$ cat src/rtl/vga_pkg.sv
// Shared constants and types for the VGA board-RAM scheduler.
package vga_pkg;

   localparam int VGA_ROWS_ACTIVE = 480;

   typedef enum logic {
      IDLE,
      RD_WAIT
   } game_fsm_t;

endpackage

$ cat src/rtl/vga_mem_scheduler_if.sv
// Bundle of VGA timing, renderer, game-logic and board-RAM signals around the scheduler.
interface vga_mem_scheduler_if #(
   parameter int ADDR_W = 8,
   parameter int DATA_W = 4,
   parameter int FCNT_W = 16
);
   logic [9:0]        row;
   logic              blank;
   logic              disp_valid;
   logic [ADDR_W-1:0] disp_addr;
   logic [DATA_W-1:0] disp_data;
   logic              disp_dvalid;
   logic              game_req;
   logic              game_we;
   logic [ADDR_W-1:0] game_addr;
   logic [DATA_W-1:0] game_wdata;
   logic              game_gnt;
   logic [DATA_W-1:0] game_rdata;
   logic              game_rvalid;
   logic              swap_req;
   logic              swap_ack;
   logic              frame_start;
   logic [FCNT_W-1:0] frame_count;
   logic              front_bank;
   logic [ADDR_W:0]   mem_addr;
   logic              mem_we;
   logic [DATA_W-1:0] mem_wdata;
   logic [DATA_W-1:0] mem_rdata;

   // blank is informational only, so the scheduler side does not consume it
   modport slave (
      input  row, disp_valid, disp_addr, game_req, game_we, game_addr, game_wdata,
             swap_req, mem_rdata,
      output disp_data, disp_dvalid, game_gnt, game_rdata, game_rvalid, swap_ack,
             frame_start, frame_count, front_bank, mem_addr, mem_we, mem_wdata
   );

   modport master (
      output row, blank, disp_valid, disp_addr, game_req, game_we, game_addr, game_wdata,
             swap_req, mem_rdata,
      input  disp_data, disp_dvalid, game_gnt, game_rdata, game_rvalid, swap_ack,
             frame_start, frame_count, front_bank, mem_addr, mem_we, mem_wdata
   );
endinterface

$ cat src/rtl/edge_detect.sv
// Rise/fall pulse generator against a one-cycle delayed copy of the input.
module edge_detect #(
   parameter logic RESET_VAL = 1'b1
) (
   input  logic clk,
   input  logic reset,
   input  logic sig,
   output logic rise,
   output logic fall
);
   logic sig_q;

   always_ff @(posedge clk or posedge reset) begin
      if (reset) sig_q <= RESET_VAL;
      else       sig_q <= sig;
   end

   assign rise = sig & ~sig_q;
   assign fall = ~sig & sig_q;
endmodule

$ cat src/rtl/simple_counter.sv
// Free-running wrap-around counter with enable and synchronous clear.
module simple_counter #(
   parameter int W = 16
) (
   input  logic         clk,
   input  logic         reset,
   input  logic         en,
   input  logic         clr,
   output logic [W-1:0] count
);
   logic [W-1:0] count_reg;

   always_ff @(posedge clk or posedge reset) begin
      if (reset)    count_reg <= '0;
      else if (clr) count_reg <= '0;
      else if (en)  count_reg <= count_reg + 1'b1;
   end

   assign count = count_reg;
endmodule

$ cat src/rtl/vga_mem_scheduler.sv
// Shares one double-banked board RAM between the renderer (front bank, priority)
// and the game logic (back bank), swapping banks only at the start of vblank.
module vga_mem_scheduler #(
   parameter int ADDR_W = 8,
   parameter int DATA_W = 4,
   parameter int FCNT_W = 16
) (
   input logic                  clk,
   input logic                  reset,
   vga_mem_scheduler_if.slave   bus
);
   import vga_pkg::*;

   logic              vblank, vblank_rise, vblank_fall;
   logic              grant, swap_fire, frame_start;
   game_fsm_t         state_reg;
   logic              front_bank_reg;
   logic              disp_dvalid_reg;
   logic              game_rvalid_reg;
   logic [DATA_W-1:0] game_rdata_reg;

   assign vblank = (bus.row >= 10'(VGA_ROWS_ACTIVE));

   edge_detect #(.RESET_VAL(1'b1)) u_vblank_edge (
      .clk   (clk),
      .reset (reset),
      .sig   (vblank),
      .rise  (vblank_rise),
      .fall  (vblank_fall)
   );

   // Combinational pulses are masked during reset so they read as 0 like the registers
   assign grant       = ~reset & bus.game_req & ~bus.disp_valid & (state_reg == IDLE);
   assign swap_fire   = ~reset & vblank_rise & bus.swap_req;
   assign frame_start = ~reset & vblank_fall;

   always_comb begin
      bus.mem_addr  = {front_bank_reg, bus.disp_addr};
      bus.mem_we    = 1'b0;
      bus.mem_wdata = bus.game_wdata;
      if (grant) begin
         bus.mem_addr = {~front_bank_reg, bus.game_addr};
         bus.mem_we   = bus.game_we;
      end
   end

   always_ff @(posedge clk or posedge reset) begin
      if (reset) begin
         state_reg       <= IDLE;
         front_bank_reg  <= 1'b0;
         disp_dvalid_reg <= 1'b0;
         game_rvalid_reg <= 1'b0;
         game_rdata_reg  <= '0;
      end else begin
         disp_dvalid_reg <= bus.disp_valid;
         if (swap_fire) front_bank_reg <= ~front_bank_reg;
         case (state_reg)
            IDLE: begin
               game_rvalid_reg <= grant & ~bus.game_we;
               if (grant && !bus.game_we) state_reg <= RD_WAIT;
            end
            RD_WAIT: begin
               game_rvalid_reg <= 1'b0;
               game_rdata_reg  <= bus.mem_rdata;
               state_reg       <= IDLE;
            end
            default: state_reg <= IDLE;
         endcase
      end
   end

   simple_counter #(.W(FCNT_W)) u_frame_cnt (
      .clk   (clk),
      .reset (reset),
      .en    (frame_start),
      .clr   (1'b0),
      .count (bus.frame_count)
   );

   // RAM data arrives during RD_WAIT; the register keeps it visible afterwards
   assign bus.game_rdata  = (state_reg == RD_WAIT) ? bus.mem_rdata : game_rdata_reg;
   assign bus.game_rvalid = game_rvalid_reg;
   assign bus.game_gnt    = grant;
   assign bus.disp_data   = bus.mem_rdata;
   assign bus.disp_dvalid = disp_dvalid_reg;
   assign bus.swap_ack    = swap_fire;
   assign bus.frame_start = frame_start;
   assign bus.front_bank  = front_bank_reg;
endmodule

$ cat src/flat_wrapper.sv
// flat-port wrapper written by rule: the top's interface ports become plain ports
module vga_mem_scheduler_flat import vga_pkg::*;
#(
   parameter int ADDR_W = 8,
   parameter int DATA_W = 4,
   parameter int FCNT_W = 16
)
  (clk, reset, bus_row, bus_disp_valid, bus_disp_addr, bus_game_req, bus_game_we, bus_game_addr, bus_game_wdata, bus_swap_req, bus_mem_rdata, bus_disp_data, bus_disp_dvalid, bus_game_gnt, bus_game_rdata, bus_game_rvalid, bus_swap_ack, bus_frame_start, bus_frame_count, bus_front_bank, bus_mem_addr, bus_mem_we, bus_mem_wdata);
  vga_mem_scheduler_if #(.ADDR_W(ADDR_W), .DATA_W(DATA_W), .FCNT_W(FCNT_W)) bus_i ();
  input logic clk;
  input logic reset;
  input wire logic [$bits(bus_i.row)-1:0] bus_row;
  input wire logic [$bits(bus_i.disp_valid)-1:0] bus_disp_valid;
  input wire logic [$bits(bus_i.disp_addr)-1:0] bus_disp_addr;
  input wire logic [$bits(bus_i.game_req)-1:0] bus_game_req;
  input wire logic [$bits(bus_i.game_we)-1:0] bus_game_we;
  input wire logic [$bits(bus_i.game_addr)-1:0] bus_game_addr;
  input wire logic [$bits(bus_i.game_wdata)-1:0] bus_game_wdata;
  input wire logic [$bits(bus_i.swap_req)-1:0] bus_swap_req;
  input wire logic [$bits(bus_i.mem_rdata)-1:0] bus_mem_rdata;
  output wire logic [$bits(bus_i.disp_data)-1:0] bus_disp_data;
  output wire logic [$bits(bus_i.disp_dvalid)-1:0] bus_disp_dvalid;
  output wire logic [$bits(bus_i.game_gnt)-1:0] bus_game_gnt;
  output wire logic [$bits(bus_i.game_rdata)-1:0] bus_game_rdata;
  output wire logic [$bits(bus_i.game_rvalid)-1:0] bus_game_rvalid;
  output wire logic [$bits(bus_i.swap_ack)-1:0] bus_swap_ack;
  output wire logic [$bits(bus_i.frame_start)-1:0] bus_frame_start;
  output wire logic [$bits(bus_i.frame_count)-1:0] bus_frame_count;
  output wire logic [$bits(bus_i.front_bank)-1:0] bus_front_bank;
  output wire logic [$bits(bus_i.mem_addr)-1:0] bus_mem_addr;
  output wire logic [$bits(bus_i.mem_we)-1:0] bus_mem_we;
  output wire logic [$bits(bus_i.mem_wdata)-1:0] bus_mem_wdata;
  assign bus_i.row = bus_row;
  assign bus_i.disp_valid = bus_disp_valid;
  assign bus_i.disp_addr = bus_disp_addr;
  assign bus_i.game_req = bus_game_req;
  assign bus_i.game_we = bus_game_we;
  assign bus_i.game_addr = bus_game_addr;
  assign bus_i.game_wdata = bus_game_wdata;
  assign bus_i.swap_req = bus_swap_req;
  assign bus_i.mem_rdata = bus_mem_rdata;
  assign bus_disp_data = bus_i.disp_data;
  assign bus_disp_dvalid = bus_i.disp_dvalid;
  assign bus_game_gnt = bus_i.game_gnt;
  assign bus_game_rdata = bus_i.game_rdata;
  assign bus_game_rvalid = bus_i.game_rvalid;
  assign bus_swap_ack = bus_i.swap_ack;
  assign bus_frame_start = bus_i.frame_start;
  assign bus_frame_count = bus_i.frame_count;
  assign bus_front_bank = bus_i.front_bank;
  assign bus_mem_addr = bus_i.mem_addr;
  assign bus_mem_we = bus_i.mem_we;
  assign bus_mem_wdata = bus_i.mem_wdata;
  vga_mem_scheduler #(.ADDR_W(ADDR_W), .DATA_W(DATA_W), .FCNT_W(FCNT_W)) u_core (.clk(clk), .reset(reset), .bus(bus_i));
endmodule
$ cat config.mk
export PLATFORM = ihp-sg13g2
export DESIGN_NAME = vga_mem_scheduler_flat
export DESIGN_NICKNAME = d
export VERILOG_FILES = /design/src/rtl/vga_pkg.sv /design/src/rtl/vga_mem_scheduler_if.sv /design/src/rtl/edge_detect.sv /design/src/rtl/simple_counter.sv /design/src/rtl/vga_mem_scheduler.sv /design/src/flat_wrapper.sv
export SDC_FILE = /design/constraint.sdc
export NUM_CORES = 1
export LEC_CHECK = 0
export BUFFER_PORTS_ARGS = -buffer_cell sg13g2_buf_1
export CAP_MARGIN = 10
export CORE_UTILIZATION = 35
export DETAILED_ROUTE_END_ITERATION = 7
export GPL_TIMING_DRIVEN = 0
export PLACE_DENSITY_LB_ADDON = 0.05
export SLEW_MARGIN = 15
export SYNTH_ARGS = -nofsm -noshare
export SYNTH_HDL_FRONTEND = slang
export SYNTH_SLANG_ARGS = --single-unit
$ cat constraint.sdc
create_clock -name clk -period 1.2 [get_ports clk]
set_input_delay 0.06 -clock clk [delete_from_list [all_inputs] [get_ports clk]]
set_output_delay 0.06 -clock clk [all_outputs]
set_load 0.01 [all_outputs]
==> results of run 1 <==
==> critical path, stage by stage (launching register included) <==
cell and delay [ns]:
dfrbpq_2 0.23, nor4_2 0.11, buf_2 0.12, buf_4 0.12, mux2_1 0.17, buf_1 0.09
==> power by group through the flow <==
stage	Sequential [mW]	Clock (mW)	Combinational [mW]
after floorplan	1.35	0	0.129
after global placement	1.34	0	0.283
after detailed placement	1.35	0	0.289
after CTS	1.34	0.324	0.297
after global routing	1.33	0.355	0.361
final	1.32	0.311	0.325
==> routing by layer <==
| metal | track usage | routed length (um) | vias up |
|---|---|---|---|
| Metal5 | 0 | 0 | - |
| Metal3 | 0.07742 | 1912 | 6 |
| Metal1 | - | - | 523 |
| Metal2 | 0.1387 | 2665 | 379 |
| Metal4 | 0 | 19 | 0 |
==> cell families (layout without fill, tap and decap cells) <==
kind of cell / after synthesis / in the layout
xor+xnor: 18 / 18
buf+inv: 12 / 103
flops: 24 / 24
mux: 12 / 12
simple gates: 29 / 29
==> per-stage QoR <==
stage | instances | hold slack, ns | util
detailed placement | 175 | 0.1597 | 0.4816
global route | 186 | 0.05381 | 0.5124
CTS | 184 | 0.04568 | 0.5068
finish | 186 | 0.05558 | 0.5124
global placement | 169 | 0.1601 | 0.4737
floorplan | 95 | 0.09223 | -
==> layout by cell type, fill, tap and decap left out, types with 3 or more instances in the layout <==
cell       n
buf_1     90
xnor2_1   14
nand4_1    5
nand3_1    6
and2_1     3
mux2_1    12
dfrbpq_2   5
dfrbpq_1  19
buf_4      7
xor2_1     4
nand2_1    5
==> worst max path at each step <==
stage,start,to,slack [ns],cells after the start
3_3_place_gp,u_core.u_frame_cnt.count[0],u_core.u_frame_cnt.count[15],0.08,5
2_1_floorplan,u_core.u_frame_cnt.count[0],u_core.u_frame_cnt.count[15],0.18,5
3_5_place_dp,u_core.u_frame_cnt.count[0],u_core.u_frame_cnt.count[9],-0.1,6
5_1_grt,u_core.bus.game_rvalid,bus_mem_addr[5],0.005,5
4_1_cts,u_core.bus.game_rvalid,bus_mem_addr[5],0.01,5
6_report,u_core.bus.game_rvalid,bus_mem_addr[5],0.11,5
==> area by class of cell <==
class | count | area, sq um | area share
inverter | 2 | 10.89 | 0.003876
clock buffer | 5 | 72.58 | 0.02584
timing repair buffer | 86 | 656.8 | 0.2339
multi-input combinational | 59 | 792.9 | 0.2823
sequential | 24 | 1185 | 0.4218
buffer | 10 | 90.72 | 0.03230
==> timing repair <==
item / in CTS / in global routing
setup buffers: 2 / 2
setup endpoints to repair: 16 / 13
hold buffers: 2 / 0
resized for setup: 5 / 5
hold endpoints to repair: 2 / 0
pin swaps: 2 / 3
==> results_dict.tcl, run 1 <==
set metrics [dict create \
    synthMuxAreaShare 0.1057 \
    syn_area_per_cell_sq_um 21.68 \
    synth.most_common_cell "dfrbpq_1" \
    syn-instance-count 95 \
    gp_congestion 0.5667 \
    wl_per_cell_um 24.72 \
    ys_seq_area_frac 0.5709 \
    fin_skew_ns 0.001315 \
    whs_endpoint "u_core.u_vblank_edge.sig_q" \
    swShare 0.1938 \
    ir_worst_vdd_mv 2.895 \
    cp.required_ns 1.14 \
    fin_crit_ns 1.092 \
    grt_overflow 0 \
    p_comb_frac 0.166 \
    synth-seq-cells 24 \
    synth_xor_area_frac 0.1269 \
    reg2reg_depth 4 \
    r2r-end "u_core.u_frame_cnt.count[15]" \
    drive_gt1_frac 0.1022 \
    cp-end-kind "output pin" \
    tns_ns 0 \
    yosys-top-cells-count "dfrbpq_1 (24), xnor2_1 (14), mux2_1 (12), buf_1 (8), nand3_1 (6)" \
    fin_crit_sh 0.9100 \
    slew_headroom 0.9094 \
    pwr-share-seq 0.675 \
    power.share.clock 0.159 \
    regToRegSetupSlack_ns 0.13 \
    cts_sinks 24 \
    ant_nets 0 \
    start_kind "flop" \
    largest_reg_flops 16 \
    drtPass1Iterations 2 \
    num_antenna_cells 0 \
    insertion_delay_ns 0.19 \
    htree_levels 2 \
    grt_pass1_wl_um 6919 \
    holdCritPathClass "in2reg" \
    worstHoldStart "bus_row[9]" \
    antenna_found_initial 0 \
    vias 908 \
    critical_path_arrival_ns 1.03 \
    max_freq_mhz 915.7 \
    hold_viol_final 0 \
    worstHoldPathCells 2 \
    finalInstanceArea_sq_um 2809 \
    fin_ws_ns 0.1080 \
    pin_count 84 \
    reg2reg_from "u_core.u_frame_cnt.count[5]" \
    synth_compound_area_frac 0 \
    cts_tree "built" \
    drtIter0Drc 26 \
    synth_cell_types 21 \
    grt_max_degree 9 \
    post-dp-hpwl_um 3936 \
    maxCapViolations 0 \
    drv_slew 0 \
    route.detailed.drc 0 \
    powerDensity_nw_per_um2 695.5 \
    syn_nets 135 \
    core_area_sq_um 5481 \
    synth_area_leaders "dfrbpq_1 (57%), mux2_1 (11%), xnor2_1 (9.9%)" \
    n_tap_cell 0 \
    finalPower_mw 1.953 \
    power.switching_uw 378.5 \
    fillers 321 \
    clockRootBuffer "buf_4" \
    first_global_vias 980 \
    die_h_um 111.7 \
    via_per_inst 4.882 \
    status "complete, no violations" \
    rows 19 \
    path_clk_slew_ns 0.04 \
    syn_area_sq_um 2059 \
    synth_top_area_share 0.5709 \
    synth_ff_type "dfrbpq_1" \
    synth_comb_area_leader "simple AND/OR/NAND/NOR gates" \
    fp.dieW_um 111.7 \
    dpl_worst_slack_ns -0.09560 \
    path_class "reg2out" \
    clock_path_buffers 2 \
    cts_buffers 5 \
    initial_core_util 0.3757 \
    placed_area_sq_um 2640 \
    routed_wl_um 4597 \
    finalNetCount 228 \
    fanout_violations 0 \
    die_area_sq_um 12480 \
    path_max_fanout 8 \
    yosys.area_share.simple 0.1471 \
    p_leak_nw 180.7 \
    track_usage 0.05213 \
    rsz0062_at_grt "false" \
    internal_power_mw 1.575 \
    port_buffers 74 \
    ys_warn_count 1 \
    setup_viol 0 \
    synth_top_area_cell "dfrbpq_1" \
    worst_pin_slew_ns 0.2272 \
    area_growth_pct 36.39 \
]
No activity file was read; power rests on OpenSTA's default activity.
==> run 2: changes to the inputs <==
BUFFER_PORTS_ARGS = unset   (was -buffer_cell sg13g2_buf_1)
DONT_BUFFER_PORTS = 1   (was unset)
==> run 2 against run 1 <==
Cell area decreased by 18%. Sequential cell count unchanged. Via count decreased by 25%. Highest routed layer unchanged.
==> results_dict.tcl, run 2 (synthesis results as in run 1) <==
set metrics [dict create \
    status "complete, no violations" \
    clockRootBuffer "buf_4" \
    largest_reg_flops 16 \
    fp.dieW_um 111.7 \
    drv_slew 0 \
    area_growth_pct 11.19 \
    metal4WireLength_um 2 \
    initial_core_util 0.3757 \
    fanout_violations 0 \
    core_area_sq_um 5481 \
    finalNetCount 154 \
    worst_pin_slew_ns 0.2758 \
    grt_max_degree 9 \
    wirelength_metal2_um 2303 \
    final_common_cell "dfrbpq_1" \
    route.detailed.drc 0 \
    worstHoldStart "bus_row[9]" \
    drive_gt1_frac 0.1696 \
    path_clk_slew_ns 0.05 \
    rows 19 \
    htree_levels 2 \
    tns_ns 0 \
    reg2reg_depth 6 \
    insertion_delay_ns 0.19 \
    gp_congestion 0.5651 \
    powerDensity_nw_per_um2 810.4 \
    start_kind "flop" \
    max_freq_mhz 885.3 \
    final_core_util 0.4177 \
    path_max_fanout 8 \
    vias 684 \
    wl_per_cell_um 37.26 \
    setup_viol 0 \
    dp_cells 101 \
    rsz0062_at_grt "true" \
    track_usage 0.04738 \
    post-dp-hpwl_um 3526 \
    r2r-end "u_core.u_frame_cnt.count[9]" \
    regToRegSetupSlack_ns 0.07 \
    pin_count 84 \
    dr_wl_metal3_um 1867 \
    drtIter0Drc 29 \
    die_h_um 111.7 \
    slew_headroom 0.8900 \
    cts_sinks 24 \
    finalPower_mw 1.856 \
    instances_no_fill 112 \
    grt_pass1_wl_um 6235 \
    critical_path_arrival_ns 1.07 \
    antenna_found_initial 0 \
    path_class "reg2out" \
    cts_tree "built" \
    die_area_sq_um 12480 \
    num_antenna_cells 0 \
    holdCritPathClass "in2reg" \
    reg2reg_from "u_core.u_frame_cnt.count[1]" \
    first_global_vias 796 \
    port_buffers 0 \
    hold_viol_final 0 \
    fin_crit_ns 1.130 \
    final_cell_mix "dfrbpq_1 (19), buf_1 (15), xnor2_1 (14)" \
    n_tap_cell 0 \
    fin_crit_sh 0.9413 \
    cp-end-kind "output pin" \
    dpl_worst_slack_ns -0.1353 \
    p_leak_nw 209.2 \
    ir_worst_vdd_mv 7.968 \
    clock_path_buffers 2 \
    cts_buffers 5 \
    whs_endpoint "u_core.u_frame_cnt.count[0]" \
    worstHoldPathCells 2 \
    fin_ws_ns 0.07040 \
    ant_nets 0 \
    routed_wl_um 4173 \
    grt_overflow 0 \
    maxCapViolations 0 \
    via_per_inst 6.107 \
    cp.required_ns 1.14 \
    drtPass1Iterations 4 \
    fin_skew_ns 0.003837 \
]
## run 2: changes by cell type in the layout (fill, tap and decap cells not counted), sizes merged
cell / change
dlygate4sd3: +1
buf: -75
## run 2: per-layer routing
layer / vias to the layer above / GRT usage / part of all wire
Metal4: 0 / 0 / 0.00048
Metal3: 2 / 0.07742 / 0.45
Metal2: 310 / 0.1168 / 0.55
Metal5: - / 0 / 0
Metal1: 372 / - / -
## run 2: worst max-delay path, stage by stage, from the launching register on
cell and delay, ns:
dfrbpq_2 0.24, nor4_2 0.22, buf_2 0.15, buf_8 0.09, mux2_1 0.19
## run 2: worst max path at each step
stage	slack, ns	end	depth (start not counted)	startpoint
global placement	0.03	u_core.u_frame_cnt.count[15]	5	u_core.u_frame_cnt.count[0]
CTS	0.01	bus_mem_addr[3]	4	u_core.bus.game_rvalid
finish	0.07	bus_mem_addr[6]	4	u_core.bus.game_rvalid
global route	-0.04	u_core.u_frame_cnt.count[15]	6	u_core.u_frame_cnt.count[1]
floorplan	0.18	u_core.u_frame_cnt.count[15]	5	u_core.u_frame_cnt.count[0]
detailed placement	-0.14	u_core.u_frame_cnt.count[10]	6	u_core.u_frame_cnt.count[0]
## run 2: power by group
group	internal, mW	total, mW	switching, mW
clock network	0.154	0.316	0.162
logic	0.0876	0.163	0.0754
registers	1.26	1.38	0.114
## run 2: area by class of cell
| cell class | count | area, sq um |
|---|---|---|
| inverter | 2 | 10.89 |
| fill | 338 | 3192 |
| timing repair buffer | 12 | 137.9 |
| clock buffer | 5 | 72.58 |
| buffer | 10 | 90.72 |
| multi-input combinational | 59 | 792.9 |
| sequential | 24 | 1185 |
## run 2: through the flow
| stage | hold slack (ns) | area, sq um |
|---|---|---|
| after floorplan | 0.09223 | 2059 |
| after global placement | 0.09297 | 2059 |
| after detailed placement | 0.09303 | 2103 |
| after CTS | 0.009723 | 2268 |
| after global routing | 0.01422 | 2290 |
| final | 0.01421 | 2290 |
## run 2: timing repair
action | CTS | global route
endpoints found under the hold margin | 3 | 0
endpoints found under the setup margin | 16 | 16
gates resized for setup | 9 | 2
pin swaps | 3 | 2
hold buffers | 3 | 0
gates cloned | 0 | 0
setup buffers | 2 | 1
==> run 3: changes to the inputs <==
CORE_MARGIN = 35   (was unset)
==> run 3 against run 2 <==
Register-to-register slack hardly changed. Wire length is 34% higher. Maximum frequency is 1.2% higher. Combinational power hardly changed. Die area is 72% higher. Final cell count is 0.89% lower. Sequential power hardly changed. Non-clock buffer count is 1 lower. Sequential cell count stayed put. Critical path type is now reg2reg. Largest power group unchanged. Highest routed layer unchanged.
==> results_dict.tcl, run 3 (synthesis results as in run 1) <==
set metrics [dict create \
    path_class "reg2reg" \
    clockRootBuffer "buf_4" \
    drtPass1Iterations 2 \
    antenna_found_initial 0 \
    cp.required_ns 1.27 \
    max_freq_mhz 896.3 \
    n_tap_cell 0 \
    post-dp-hpwl_um 4880 \
    htree_levels 2 \
    finalPower_mw 1.864 \
    reg2reg_from "u_core.u_frame_cnt.count[4]" \
    fin_skew_ns 0.003330 \
    clock_path_buffers 2 \
    gp_congestion 0.5533 \
    slew_headroom 0.8714 \
    drtIter0Drc 29 \
    ant_nets 0 \
    start_kind "flop" \
    critical_path_arrival_ns 1.19 \
    fin_crit_sh 0.9297 \
    core_area_sq_um 5481 \
    holdCritPathClass "in2reg" \
    cp-end-kind "flop" \
    first_global_vias 812 \
    grt_overflow 0 \
    route.detailed.drc 0 \
    whs_ns 0.01827 \
    instances_no_fill 111 \
    setup_viol 0 \
    maxCapViolations 0 \
    cts_sinks 24 \
    status "complete, no violations" \
    worstHoldPathCells 2 \
    regToRegSetupSlack_ns 0.08 \
    path_max_fanout 6 \
    largest_reg_flops 16 \
    routed_wl_um 5592 \
    critPathLaunch "u_core.u_frame_cnt.count[4]" \
    port_buffers 0 \
    finalInstanceArea_sq_um 2279 \
    path_clk_slew_ns 0.05 \
    drv_slew 0 \
    grt_pass1_wl_um 7653 \
    pin_count 84 \
    endpoint "u_core.u_frame_cnt.count[15]" \
    final_cell_mix "dfrbpq_1 (19), xnor2_1 (14), buf_1 (13)" \
    fp.dieW_um 146.7 \
    worst_pin_slew_ns 0.3223 \
    dp_cells 101 \
    final_common_cell "dfrbpq_1" \
    fanout_violations 0 \
    area_growth_pct 10.66 \
    insertion_delay_ns 0.19 \
    finalNetCount 153 \
    r2r-end "u_core.u_frame_cnt.count[15]" \
    hold_viol_final 0 \
    via_per_inst 6.198 \
    ir_worst_vdd_mv 2.854 \
    powerDensity_nw_per_um2 818.0 \
    rows 19 \
    initial_core_util 0.3757 \
    drive_gt1_frac 0.1802 \
    final_core_util 0.4158 \
    num_antenna_cells 0 \
    cts_buffers 5 \
    p_leak_nw 212.9 \
    wl_per_cell_um 50.38 \
    cts_tree "built" \
    grt_max_degree 9 \
    vias 688 \
    rsz0062_at_grt "false" \
    die_h_um 146.7 \
    die_area_sq_um 21520 \
    placed_area_sq_um 2103 \
    reg2reg_depth 4 \
    track_usage 0.03502 \
    fin_crit_ns 1.116 \
]
-- run 3: changes by cell type in the layout (fill, tap and decap cells not counted), sizes merged --
| cell | delta |
|---|---|
| buf | -1 |
-- run 3: stage by stage --
stage                     worst slack (ns)  setup TNS, ns
after floorplan                     0.1795              0
after global placement            0.009389              0
after detailed placement           -0.1721         -1.526
after CTS                          0.01259              0
after global routing              0.008144              0
final                              0.08431              0
-- run 3: cell type report --
type | count | area [sq um]
Fill cell | 327 | 3202
Sequential cell | 24 | 1185
Multi-Input combinational cell | 59 | 792.9
Timing Repair Buffer | 11 | 127.0
Buffer | 10 | 90.72
Clock buffer | 5 | 72.58
Inverter | 2 | 10.89
-- run 3: worst min path at each step --
stage,slack [ns],endpoint,startpoint
6_report,0.02,u_core.u_frame_cnt.count[0],bus_row[9]
5_1_grt,0.01,u_core.u_frame_cnt.count[0],bus_row[9]
4_1_cts,0.01,u_core.u_frame_cnt.count[0],bus_row[9]
3_5_place_dp,0.09,u_core.bus.disp_dvalid,bus_disp_valid
3_3_place_gp,0.09,u_core.bus.disp_dvalid,bus_disp_valid
2_1_floorplan,0.09,u_core.bus.disp_dvalid,bus_disp_valid
-- run 3: power breakdown --
| part | switching (mW) | internal [mW] | total (mW) |
|---|---|---|---|
| Combinational | 0.0800 | 0.0864 | 0.166 |
| Sequential | 0.122 | 1.26 | 1.38 |
| Clock | 0.160 | 0.154 | 0.314 |
| Total | 0.362 | 1.50 | 1.86 |
-- run 3: worst max-delay path, cell delays in order (launching register included) --
cell	delay (ns)
dfrbpq_1	0.27
and4_1	0.24
and4_2	0.23
nand4_1	0.14
xnor2_1	0.12
-- run 3: what timing repair did --
item	CTS	global route
pin swaps	3	2
endpoints found under the setup margin	18	9
endpoints found under the hold margin	3	0
resized for setup	9	2
hold buffers	3	0
setup buffers	3	0
-- run 3: routing by layer --
layer / part of all wire / wire length, um / vias to the layer above / track usage
Metal1: - / - / 370 / -
Metal2: 0.56 / 3128 / 316 / 0.08476
Metal3: 0.44 / 2454 / 2 / 0.05800
Metal4: 0.0018 / 10 / 0 / 0
Metal5: 0 / 0 / - / 0
